$ cat config.mk
export PLATFORM = ihp-sg13g2
export DESIGN_NAME = nibble_serial_adder
export DESIGN_NICKNAME = d
export VERILOG_FILES = /design/src/rtl/cla_pkg.sv /design/src/rtl/cla_4bit.sv /design/src/rtl/nibble_serial_adder.sv
export SDC_FILE = /design/constraint.sdc
export NUM_CORES = 1
export LEC_CHECK = 0
export ABC_AREA = 1
export BUFFER_PORTS_ARGS = -buffer_cell sg13g2_buf_1
export CAP_MARGIN = 25
export CELL_PAD_IN_SITES_DETAIL_PLACEMENT = 0
export CELL_PAD_IN_SITES_GLOBAL_PLACEMENT = 1
export CORE_ASPECT_RATIO = 0.9
export CORE_UTILIZATION = 29
export DETAILED_ROUTE_END_ITERATION = 10
export GPL_ROUTABILITY_DRIVEN = 1
export MAX_ROUTING_LAYER = Metal4
export PLACE_DENSITY = 0.6
export RECOVER_POWER = 25
export SETUP_SLACK_MARGIN = 0.5
export SLEW_MARGIN = 40
export SYNTH_ARGS = -nofsm -noshare
export SYNTH_HDL_FRONTEND = slang
export SYNTH_HIERARCHICAL = 1
export SYNTH_SLANG_ARGS = --single-unit
$ cat constraint.sdc
create_clock -name clk -period 2.5 [get_ports clk]
set_input_delay 0.25 -clock clk [delete_from_list [all_inputs] [get_ports clk]]
set_output_delay 0.25 -clock clk [all_outputs]
set_load 0.02 [all_outputs]
$ cat src/rtl/cla_pkg.sv
// cla_pkg: shared constants and FSM state encoding for the nibble-serial adder
package cla_pkg;
  localparam int NIBBLES_DEF = 4;
  localparam int NIBBLE_W = 4;
  typedef enum logic [1:0] {IDLE = 2'd0, ADD = 2'd1, DONE = 2'd2} state_t;
endpackage

$ cat src/rtl/cla_4bit.sv
// CLA_4bit: 4-bit carry-lookahead adder
//   A, B : 4-bit operands, Cin : carry in
//   Sum  : 4-bit sum,      Cout: carry out
module CLA_4bit (
  input  logic [3:0] A,
  input  logic [3:0] B,
  input  logic       Cin,
  output logic [3:0] Sum,
  output logic       Cout
);
  logic [3:0] p, g;
  logic [4:0] c;
  assign p = A ^ B;
  assign g = A & B;
  assign c[0] = Cin;
  assign c[1] = g[0] | (p[0] & Cin);
  assign c[2] = g[1] | (p[1] & g[0]) | (p[1] & p[0] & Cin);
  assign c[3] = g[2] | (p[2] & g[1]) | (p[2] & p[1] & g[0]) | (p[2] & p[1] & p[0] & Cin);
  assign c[4] = g[3] | (p[3] & g[2]) | (p[3] & p[2] & g[1]) | (p[3] & p[2] & p[1] & g[0])
              | (p[3] & p[2] & p[1] & p[0] & Cin);
  assign Sum = p ^ c[3:0];
  assign Cout = c[4];
endmodule

$ cat src/rtl/nibble_serial_adder.sv
// nibble_serial_adder: W-bit adder processing one nibble per clock through a shared 4-bit CLA
//   clk, rst_n (async, active-low) | start, a, b, cin: request and operands (latched on accept)
//   busy: high while adding | done: one-cycle result-valid pulse | sum, cout, overflow: held result
module nibble_serial_adder
  import cla_pkg::*;
#(
  parameter int NIBBLES = NIBBLES_DEF
) (
  input  logic                      clk,
  input  logic                      rst_n,
  input  logic                      start,
  input  logic [NIBBLE_W*NIBBLES-1:0] a,
  input  logic [NIBBLE_W*NIBBLES-1:0] b,
  input  logic                      cin,
  output logic                      busy,
  output logic                      done,
  output logic [NIBBLE_W*NIBBLES-1:0] sum,
  output logic                      cout,
  output logic                      overflow
);
  localparam int W = NIBBLE_W * NIBBLES;
  localparam int IW = NIBBLES > 1 ? $clog2(NIBBLES) : 1;
  state_t state;
  logic [W-1:0] a_q, b_q;
  logic carry;
  logic [IW-1:0] idx;
  logic [3:0] a_nib, b_nib, cla_sum;
  logic cla_cout;
  always_comb begin
    a_nib = '0;
    b_nib = '0;
    for (int i = 0; i < NIBBLES; i++) begin
      if (idx == IW'(i)) begin
        a_nib = a_q[NIBBLE_W*i +: NIBBLE_W];
        b_nib = b_q[NIBBLE_W*i +: NIBBLE_W];
      end
    end
  end
  // Carry between nibbles travels only through the carry register.
  CLA_4bit u_cla (
    .A   (a_nib),
    .B   (b_nib),
    .Cin (carry),
    .Sum (cla_sum),
    .Cout(cla_cout)
  );
  always_ff @(posedge clk or negedge rst_n) begin
    if (!rst_n) begin
      state <= IDLE;
      busy <= 1'b0;
      done <= 1'b0;
      sum <= '0;
      cout <= 1'b0;
      overflow <= 1'b0;
      idx <= '0;
      carry <= 1'b0;
      a_q <= '0;
      b_q <= '0;
    end else begin
      case (state)
        ADD: begin
          for (int i = 0; i < NIBBLES; i++)
            if (idx == IW'(i)) sum[NIBBLE_W*i +: NIBBLE_W] <= cla_sum;
          carry <= cla_cout;
          if (idx == IW'(NIBBLES - 1)) begin
            cout <= cla_cout;
            overflow <= (a_q[W-1] == b_q[W-1]) && (cla_sum[3] != a_q[W-1]);
            state <= DONE;
            busy <= 1'b0;
            done <= 1'b1;
          end else begin
            idx <= idx + 1'b1;
          end
        end
        default: begin
          done <= 1'b0;
          if (start) begin
            a_q <= a;
            b_q <= b;
            carry <= cin;
            idx <= '0;
            sum <= '0;
            cout <= 1'b0;
            overflow <= 1'b0;
            state <= ADD;
            busy <= 1'b1;
          end else begin
            state <= IDLE;
            busy <= 1'b0;
          end
        end
      endcase
    end
  end
endmodule

==> flow_metrics.env, run 1 <==
export IMPL_area_growth_pct=11.37
export IMPL_wl_metal4_um=34
export IMPL_grt_first_pass_wirelength_mm=14.88
export IMPL_crit_path_end_kind="flop"
export IMPL_yosysSeqAreaShare_pct=55.94
export IMPL_rows=31
export IMPL_fp_dieArea_sq_um=26870
export IMPL_syn_num_nets=342
export IMPL_cts_buffers=9
export IMPL_clock_path_buffers=2
export IMPL_drtPass1Iterations=6
export IMPL_start_util_pct=30.37
export IMPL_critPathArrivalTime_ps=1820
export IMPL_first_iter_violations=47
export IMPL_final_nets=424
export IMPL_diodes=0
export IMPL_path_clk_slew_ps=60
export IMPL_io_buffers=55
export IMPL_ioPinCount=56
export IMPL_report_final_slew_viol_count=0
export IMPL_drv_cap=0
export IMPL_gr_usage_all_layers_pct=6.967
export IMPL_dp_cells=377
export IMPL_clock_skew_ps=8.540
export IMPL_fanout_violations=0
export IMPL_antenna_found_initial=0
export IMPL_crit_top_cell="nand2_1"
export IMPL_synth_area_sq_um=4817
export IMPL_tns_ps=0
export IMPL_synth_cells=306
export IMPL_dp_final_hpwl_mm=7.486
export IMPL_worstMarginPinSlew_ps=227.8
export IMPL_drive_above_1_share_pct=6.718
export IMPL_p_per_area_nw_per_um2=647.1
export IMPL_post_cts_repair_setup_buffers=0
export IMPL_gp_congestion=0.6139
export IMPL_synthTopCellsByArea="dfrbpq_1 (56%), nand2_1 (13%), o21ai_1 (6.2%)"
export IMPL_grt_overflow=0
export IMPL_max_stage_delay_ps=250
export IMPL_critPathSlowestCell="dfrbpq_1"
export IMPL_cts_tree="done"
export IMPL_crit_chain="inv_2 -> nor2_2 -> buf_1 -> a22oi_1 -> nand2_1 -> nor2_2 -> o21ai_1 -> nand2_1 -> nand2_2 -> nand2_2 -> nand3_1 -> nand2_1 -> inv_1 -> nand3_1 -> nand2_1 -> nand2_1 -> nand2_1"
export IMPL_die_w_um=170.9
export IMPL_avgSynthCellArea_sq_um=15.74
export IMPL_synth_top_area_share_pct=55.94
export IMPL_ff2ff_setup_slack_ps=800
export IMPL_die_h_um=157.3
export IMPL_via_per_inst=5.442
export IMPL_grt_pass1_vias=2379
export IMPL_rsz0062_at_grt="no"
export IMPL_htree_levels=3
export IMPL_setup_worst_path_start_class="flop"
export IMPL_status="finished, final reports clean"
export IMPL_core_area_sq_um=15860
export IMPL_ant_nets=0
export IMPL_peakVddDrop_mv=9.054
export IMPL_cts_resized=0
export IMPL_clock_sinks=55
export IMPL_critical_path_required_ps=2620
export IMPL_root_buffer="buf_4"
export IMPL_leakagePower_nw=667.7
export IMPL_relSlewSlack_pct=90.91
export IMPL_holdBufCountCts=0
export IMPL_netlist_cell_type_count=20
export IMPL_wire_per_inst_um=24.13
export IMPL_max_freq_mhz=588.8
export IMPL_layout_min_cycle_time_ps=1698
export IMPL_taps=0
export IMPL_wl_metal3_mm=4.702
export IMPL_clock_latency_ps=240
export IMPL_dr_total_vias=2106
export IMPL_drc=0
export IMPL_synth_most_common_cell="nand2_1"
export IMPL_hold_class="in -> reg"
export IMPL_yosysWarnings=4
export IMPL_ys_ff_latch=55
export IMPL_instances_no_fill=387
export IMPL_drt_total_wl_mm=9.339
export IMPL_grt_max_degree=9
export IMPL_synth_top_cell_by_area="dfrbpq_1"
export IMPL_period_share_pct=67.93
export IMPL_drt_metal2_wl_mm=4.603
export IMPL_setup_viol=0
export IMPL_highest_layer="Metal4"
export IMPL_synthFlopType="dfrbpq_1"
export IMPL_synth_common_cells="nand2_1 (89), dfrbpq_1 (55), inv_1 (39)"
export IMPL_finalHoldViolations=0
export IMPL_utilization_pct=33.83
export IMPL_worstPathMaxFanout=7
export IMPL_crit_type="reg -> reg"
==> sequential cells by signal (all words and copies together) (netlist names) <==
signal	count
cout	1
a_q	16
state	2
idx	2
carry	1
b_q	16
overflow	1
sum	16
==> path summary, 6_finish.rpt <==
kind                             start  endpoint  cells after the start
worst max-delay path            idx[0]  overflow                     17
worst min-delay path             a[12]   a_q[12]                      3
worst max register to register  idx[0]  overflow                     17
worst min register to register  sum[4]    sum[4]                      2
max in group asynchronous        rst_n   a_q[10]                      4
min in group asynchronous        rst_n    b_q[5]                      1
==> metal layers <==
layer	GRT usage, %	vias up
Metal5	-	-
Metal2	11.34	921
Metal3	8.949	12
Metal4	0	0
Metal1	-	1173
==> logic make-up (layout without fill, tap and decap cells) <==
| kind of cell | after synthesis | count (layout) | synth area share (%) |
|---|---|---|---|
| and+or+nand+nor | 139 | 139 | 23.13 |
| DFF | 55 | 55 | 55.94 |
| buffers and inverters | 54 | 135 | 8.927 |
| AOI/OAI and AO/OA | 52 | 52 | 10.20 |
| xor gates and xnor gates | 6 | 6 | 1.808 |
==> final cells by class <==
cell class                      count  area [sq um]
Multi-Input combinational cell    197          1693
Fill cell                        1084         10500
Sequential cell                    55          2694
Clock buffer                        9         130.6
Timing Repair Buffer               82         596.9
Inverter                           43         244.9
Clock inverter                      1         5.443
==> per-stage QoR <==
stage	cell area [sq um]	power, mW	setup slack, ps	hold WS [ps]
4_1_cts	5367	3.520	619.3	158.1
5_1_grt	5365	3.747	542.3	156.7
6_report	5365	3.472	801.7	169.9
3_5_place_dp	5231	3.197	646.0	283.7
3_3_place_gp	5231	3.189	773.8	281.4
2_1_floorplan	4817	2.858	1050	264.6
==> worst max-delay path, delay by kind of cell (launching register included) <==
kind	cells	cell delay (ps)
compound gates	2	240
buf+inv	3	300
simple gates	12	800
flops	1	250
==> cell usage in the layout (no fill, tap or decap), drive strengths merged, types with 5 or more instances in the layout <==
master,n
nand2,97
nand3,21
nor2,10
nor2b,9
xor2,5
a21oi,8
dfrbpq,55
buf,91
inv,44
a22oi,11
o21ai,33
==> where the power goes <==
part           switching, mW  total, mW  internal, mW
registers              0.136       1.84          1.71
logic                  0.819       1.31         0.488
clock network          0.186      0.321         0.134
total                   1.14       3.47          2.33
(Power assumes the default switching activity.)
==> inputs of run 2 (changes only) <==
Settings changed: ABC_AREA 1 to 0, PLACE_DENSITY 0.6 to 0.57.
Clock period 2.5 ns to 1.7 ns, I/O delays scaled along.
==> run 2 against run 1 <==
Compared with the run above:
- hold slack worse by 54 ps
- cell count is 21% lower
- sequential share of layout area is 1.5 points lower
- core utilization is 1.2 points higher
- wire length is 7.9% lower
- register-to-register slack worse by 610 ps
- global-route usage is 0.58 points lower
- via count is 15% lower
- flip-flop and latch count stayed put
==> flow_metrics.env, run 2 <==
export IMPL_status="finished, final reports clean"
export IMPL_synth_top_cell_by_area="dfrbpq_1"
export IMPL_ant_nets=0
export IMPL_synth_common_cells="dfrbpq_1 (55), mux2_1 (43), inv_1 (17)"
export IMPL_synth_cells=203
export IMPL_highest_layer="Metal4"
export IMPL_dp_final_hpwl_mm=6.716
export IMPL_cts_tree="done"
export IMPL_critical_path_required_ps=1830
export IMPL_crit_type="reg -> reg"
export IMPL_dr_total_vias=1786
export IMPL_synth_most_common_cell="dfrbpq_1"
export IMPL_synthTopCellsByArea="dfrbpq_1 (56%), mux2_1 (16%), mux4_1 (6.4%)"
export IMPL_io_buffers=55
export IMPL_core_area_sq_um=15810
export IMPL_report_final_slew_viol_count=0
export IMPL_preCtsSetupSlack_ps=31.56
export IMPL_clock_latency_ps=240
export IMPL_max_stage_delay_ps=280
export IMPL_yosysSeqAreaShare_pct=56.44
export IMPL_critPathArrivalTime_ps=1630
export IMPL_crit_chain="mux4_1 -> o21ai_1 -> a21oi_2 -> o21ai_1 -> nand2_1 -> xnor2_1 -> buf_2 -> nand3b_1 -> o21ai_1 -> mux2_1"
export IMPL_grt_overflow=0
export IMPL_relSlewSlack_pct=90.37
export IMPL_clock_sinks=55
export IMPL_finalHoldViolations=0
export IMPL_taps=0
export IMPL_hold_end="a_q[15]"
export IMPL_gr_usage_all_layers_pct=6.389
export IMPL_utilization_pct=35.01
export IMPL_cts_buffers=9
export IMPL_synthFlopType="dfrbpq_1"
export IMPL_critPathSlowestCell="mux4_1"
export IMPL_via_per_inst=5.856
export IMPL_grt_first_pass_wirelength_mm=13.38
export IMPL_drv_cap=0
export IMPL_htree_levels=3
export IMPL_crit_top_cell="o21ai_1"
export IMPL_period_share_pct=88.44
export IMPL_final_nets=336
export IMPL_layout_common_cells="buf_1 (92), dfrbpq_1 (53), mux2_1 (43)"
export IMPL_crit_path_end_kind="flop"
export IMPL_ioPinCount=56
export IMPL_clock_path_buffers=2
export IMPL_path_clk_slew_ps=50
export IMPL_start_util_pct=30.20
export IMPL_wl_metal4_um=55
export IMPL_layout_commonest_cell="buf_1"
export IMPL_grt_max_degree=9
export IMPL_diodes=0
export IMPL_wl_metal3_mm=4.454
export IMPL_yosysWarnings=4
export IMPL_crit_family="compound AO/OA/AOI/OAI gates"
export IMPL_worstReg2RegStart="idx[0]"
export IMPL_gp_congestion=0.6258
export IMPL_min_from="a[15]"
export IMPL_synth_area_sq_um=4774
export IMPL_first_iter_violations=39
export IMPL_avgSynthCellArea_sq_um=23.52
export IMPL_fill_cells=1031
export IMPL_netlist_cell_type_count=27
export IMPL_ys_ff_latch=55
export IMPL_setup_viol=0
export IMPL_die_h_um=156.7
export IMPL_worst_path_buf_inv=1
export IMPL_hold_class="in -> reg"
export IMPL_rsz0062_at_grt="yes"
export IMPL_worstMarginPinSlew_ps=241.6
export IMPL_setup_worst_path_start_class="flop"
export IMPL_area_growth_pct=15.93
export IMPL_fanout_violations=0
export IMPL_drc=0
export IMPL_top_regs="a_q: 16 flops, b_q: 16 flops, sum: 16 flops"
export IMPL_instances_no_fill=305
export IMPL_wire_per_inst_um=28.20
export IMPL_drive_above_1_share_pct=9.180
export IMPL_antenna_found_initial=0
export IMPL_dp_cells=273
export IMPL_rows=31
export IMPL_layout_min_cycle_time_ps=1503
export IMPL_grt_pass1_vias=2064
export IMPL_reg2reg_to="overflow"
export IMPL_tns_ps=0
export IMPL_postLayoutSetupSlackWorst_ps=196.5
export IMPL_worstPathMaxFanout=6
export IMPL_clock_skew_ps=7.081
export IMPL_drt_metal2_wl_mm=4.092
export IMPL_ff2ff_setup_slack_ps=200
export IMPL_die_w_um=170.2
export IMPL_min_path_cells=2
export IMPL_max_freq_mhz=665.1
export IMPL_fp_dieArea_sq_um=26680
export IMPL_synth_top_area_share_pct=56.44
export IMPL_root_buffer="buf_4"
export IMPL_reg2regPathDepth=10
export IMPL_drt_total_wl_mm=8.602
export IMPL_drtPass1Iterations=4
export IMPL_syn_num_nets=239
==> run 2: repair_timing <==
action                     CTS  global route
hold buffers                 0             0
pin swaps                   10             6
resized for setup            4             1
setup endpoints to repair   19            29
setup buffers               10             6
==> run 2: logic make-up after synthesis <==
family / after synthesis / synth area share, %
buf+inv: 27 / 5.207
mux: 51 / 22.73
xor+xnor: 8 / 2.433
flops: 55 / 56.44
compound gates: 32 / 6.611
simple gates: 30 / 6.576
==> run 2: worst register-to-register path, stage delays in order, from the launching register on <==
cell	delay, ps
dfrbpq_2	250
mux4_1	280
o21ai_1	150
a21oi_2	110
o21ai_1	90
nand2_1	70
xnor2_1	110
buf_2	90
nand3b_1	100
o21ai_1	50
mux2_1	100
==> run 2: layer usage <==
| layer | track usage, % | vias to the layer above |
|---|---|---|
| Metal3 | 8.658 | 15 |
| Metal1 | - | 970 |
| Metal4 | 0 | 0 |
| Metal5 | - | - |
| Metal2 | 9.810 | 801 |
==> run 2: layout make-up <==
cell class | count | area (sq um) | share of cell area [%]
Sequential cell | 55 | 2698 | 48.75
Multi-Input combinational cell | 121 | 1834 | 33.15
Timing Repair Buffer | 96 | 729.4 | 13.18
Clock buffer | 15 | 174.2 | 3.148
Inverter | 17 | 92.53 | 1.672
Clock inverter | 1 | 5.443 | 0.09836
==> run 2: stage by stage <==
| stage | cell area (sq um) | hold WS (ps) |
|---|---|---|
| CTS | 5489 | 97.74 |
| global route | 5534 | 78.99 |
| global placement | 5222 | 294.0 |
| floorplan | 4808 | 267.0 |
| detailed placement | 5222 | 294.1 |
| finish | 5534 | 116.1 |
==> run 2: how the worst max path moves through the flow <==
stage / cells after the start / to / slack [ps] / startpoint
floorplan: 10 / overflow / 190 / idx[0]
global placement: 9 / overflow / 80 / idx[0]
detailed placement: 9 / overflow / 30 / idx[1]
CTS: 10 / overflow / 190 / idx[0]
global route: 10 / overflow / 70 / idx[0]
finish: 10 / overflow / 200 / idx[0]
Power of run 2 is left out: the tool's default activity adds up to more than one toggle a clock period on the data nets, which glitch-free logic cannot reach.
==> inputs of run 3 (changes only) <==
Settings changed: REMOVE_ABC_BUFFERS set to 1.
==> run 3 against run 2 <==
Compared with the run above:
- core utilization about the same
- sequential share of layout area about the same
- hold slack got worse by 4.1 ps
- clock skew decreased by 2.7 ps
- worst setup slack got worse by 52 ps
- global-route usage increased by 0.052 points
- cell count is 1.3% lower
- non-clock buffer count increased by 2
- first-iteration DRC count grew 28%
- design area is essentially flat
- register-to-register slack worse by 50 ps
- wire length up 1.6%
==> flow_metrics.env, run 3 (synthesis gave the netlist of run 2 again) <==
export IMPL_hold_slack_ps=112.0
export IMPL_die_w_um=170.2
export IMPL_setup_viol=0
export IMPL_rows=31
export IMPL_io_buffers=55
export IMPL_min_path_cells=2
export IMPL_crit_chain="mux4_1 -> o21ai_1 -> a21oi_2 -> o21ai_1 -> nand2_1 -> xnor2_1 -> buf_2 -> nand3b_1 -> o21ai_1 -> mux2_1"
export IMPL_drt_total_wl_mm=8.742
export IMPL_drive_above_1_share_pct=10.30
export IMPL_diodes=0
export IMPL_relSlewSlack_pct=90.12
export IMPL_crit_family="compound AO/OA/AOI/OAI gates"
export IMPL_wl_metal4_um=13
export IMPL_cts_buffers=9
export IMPL_cts_tree="done"
export IMPL_wl_metal3_mm=4.486
export IMPL_area_growth_pct=16.04
export IMPL_crit_top_cell="o21ai_1"
export IMPL_grt_overflow=0
export IMPL_clock_latency_ps=240
export IMPL_fanout_violations=0
export IMPL_htree_levels=3
export IMPL_top_regs="a_q: 16 flops, b_q: 16 flops, sum: 16 flops"
export IMPL_drt_metal2_wl_mm=4.242
export IMPL_dr_total_vias=1772
export IMPL_clock_skew_ps=4.402
export IMPL_critical_path_required_ps=1820
export IMPL_die_h_um=156.7
export IMPL_gp_congestion=0.6065
export IMPL_core_area_sq_um=15810
export IMPL_gr_usage_all_layers_pct=6.442
export IMPL_root_buffer="buf_4"
export IMPL_crit_type="reg -> reg"
export IMPL_grt_pass1_vias=2058
export IMPL_layout_commonest_cell="buf_1"
export IMPL_worst_path_buf_inv=1
export IMPL_report_final_slew_viol_count=0
export IMPL_first_iter_violations=50
export IMPL_regArea_sq_um=2698
export IMPL_final_nets=338
export IMPL_postLayoutSetupSlackWorst_ps=144.1
export IMPL_antenna_found_initial=0
export IMPL_reg2regPathDepth=10
export IMPL_grt_max_degree=9
export IMPL_path_depth=10
export IMPL_layout_min_cycle_time_ps=1556
export IMPL_ioPinCount=56
export IMPL_worstPathMaxFanout=4
export IMPL_multi_input_area_sq_um=1834
export IMPL_clock_sinks=55
export IMPL_finalHoldViolations=0
export IMPL_drtPass1Iterations=4
export IMPL_status="finished, final reports clean"
export IMPL_setup_worst_path_start_class="flop"
export IMPL_fp_dieArea_sq_um=26680
export IMPL_start_util_pct=30.20
export IMPL_clock_path_buffers=2
export IMPL_dp_final_hpwl_mm=6.740
export IMPL_drc=0
export IMPL_ff2ff_setup_slack_ps=140
export IMPL_max_freq_mhz=642.7
export IMPL_period_share_pct=91.52
export IMPL_grt_first_pass_wirelength_mm=13.38
export IMPL_layout_common_cells="buf_1 (85), dfrbpq_1 (53), mux2_1 (43)"
export IMPL_utilization_pct=35.05
export IMPL_wire_per_inst_um=29.04
export IMPL_via_per_inst=5.887
export IMPL_fill_cells=1034
export IMPL_rsz0062_at_grt="yes"
export IMPL_worstMarginPinSlew_ps=247.8
export IMPL_preCtsSetupSlack_ps=-10.10
export IMPL_max_stage_delay_ps=270
export IMPL_taps=0
export IMPL_critPathSlowestCell="mux4_1"
export IMPL_path_clk_slew_ps=50
export IMPL_hold_class="in -> reg"
export IMPL_ant_nets=0
export IMPL_critPathArrivalTime_ps=1680
export IMPL_crit_path_end_kind="flop"
export IMPL_drv_cap=0
[run 3: through the flow]
stage / cell area [sq um] / cells / setup TNS (ps)
final: 5539 / 301 / 0
after global routing: 5539 / 301 / 0
after CTS: 5483 / 296 / 0
after detailed placement: 5211 / 274 / -10.10
after global placement: 5211 / 274 / 0
after floorplan: 4618 / 193 / 0
[run 3: repair_timing]
item,in CTS,in global routing
resized for setup,9,5
hold buffers,0,0
setup buffers,12,5
setup endpoints to repair,21,27
pin swaps,14,6
[run 3: final timing paths]
path / startpoint / to
max in group asynchronous: rst_n / b_q[9]
worst max register to register: idx[0] / overflow
worst max-delay path: idx[0] / overflow
worst min register to register: sum[8] / sum[8]
min in group asynchronous: rst_n / a_q[13]
worst min-delay path: b[15] / b_q[15]
[run 3: per-layer routing]
metal / global-route usage (%) / share of wire, % / up-vias
Metal1: - / - / 969
Metal4: 0 / 0.15 / 0
Metal2: 10.16 / 49 / 797
Metal3: 8.527 / 51 / 6
Metal5: - / 0 / -
[run 3: area by class of cell]
class | count | area share (%)
repair buffers | 98 | 14.05
clock inverters | 1 | 0.09826
inverters | 17 | 1.670
flip-flops and latches | 55 | 48.71
clock buffers | 9 | 2.358
multi-input cells | 121 | 33.12
Power of run 3 is left out for the same reason.
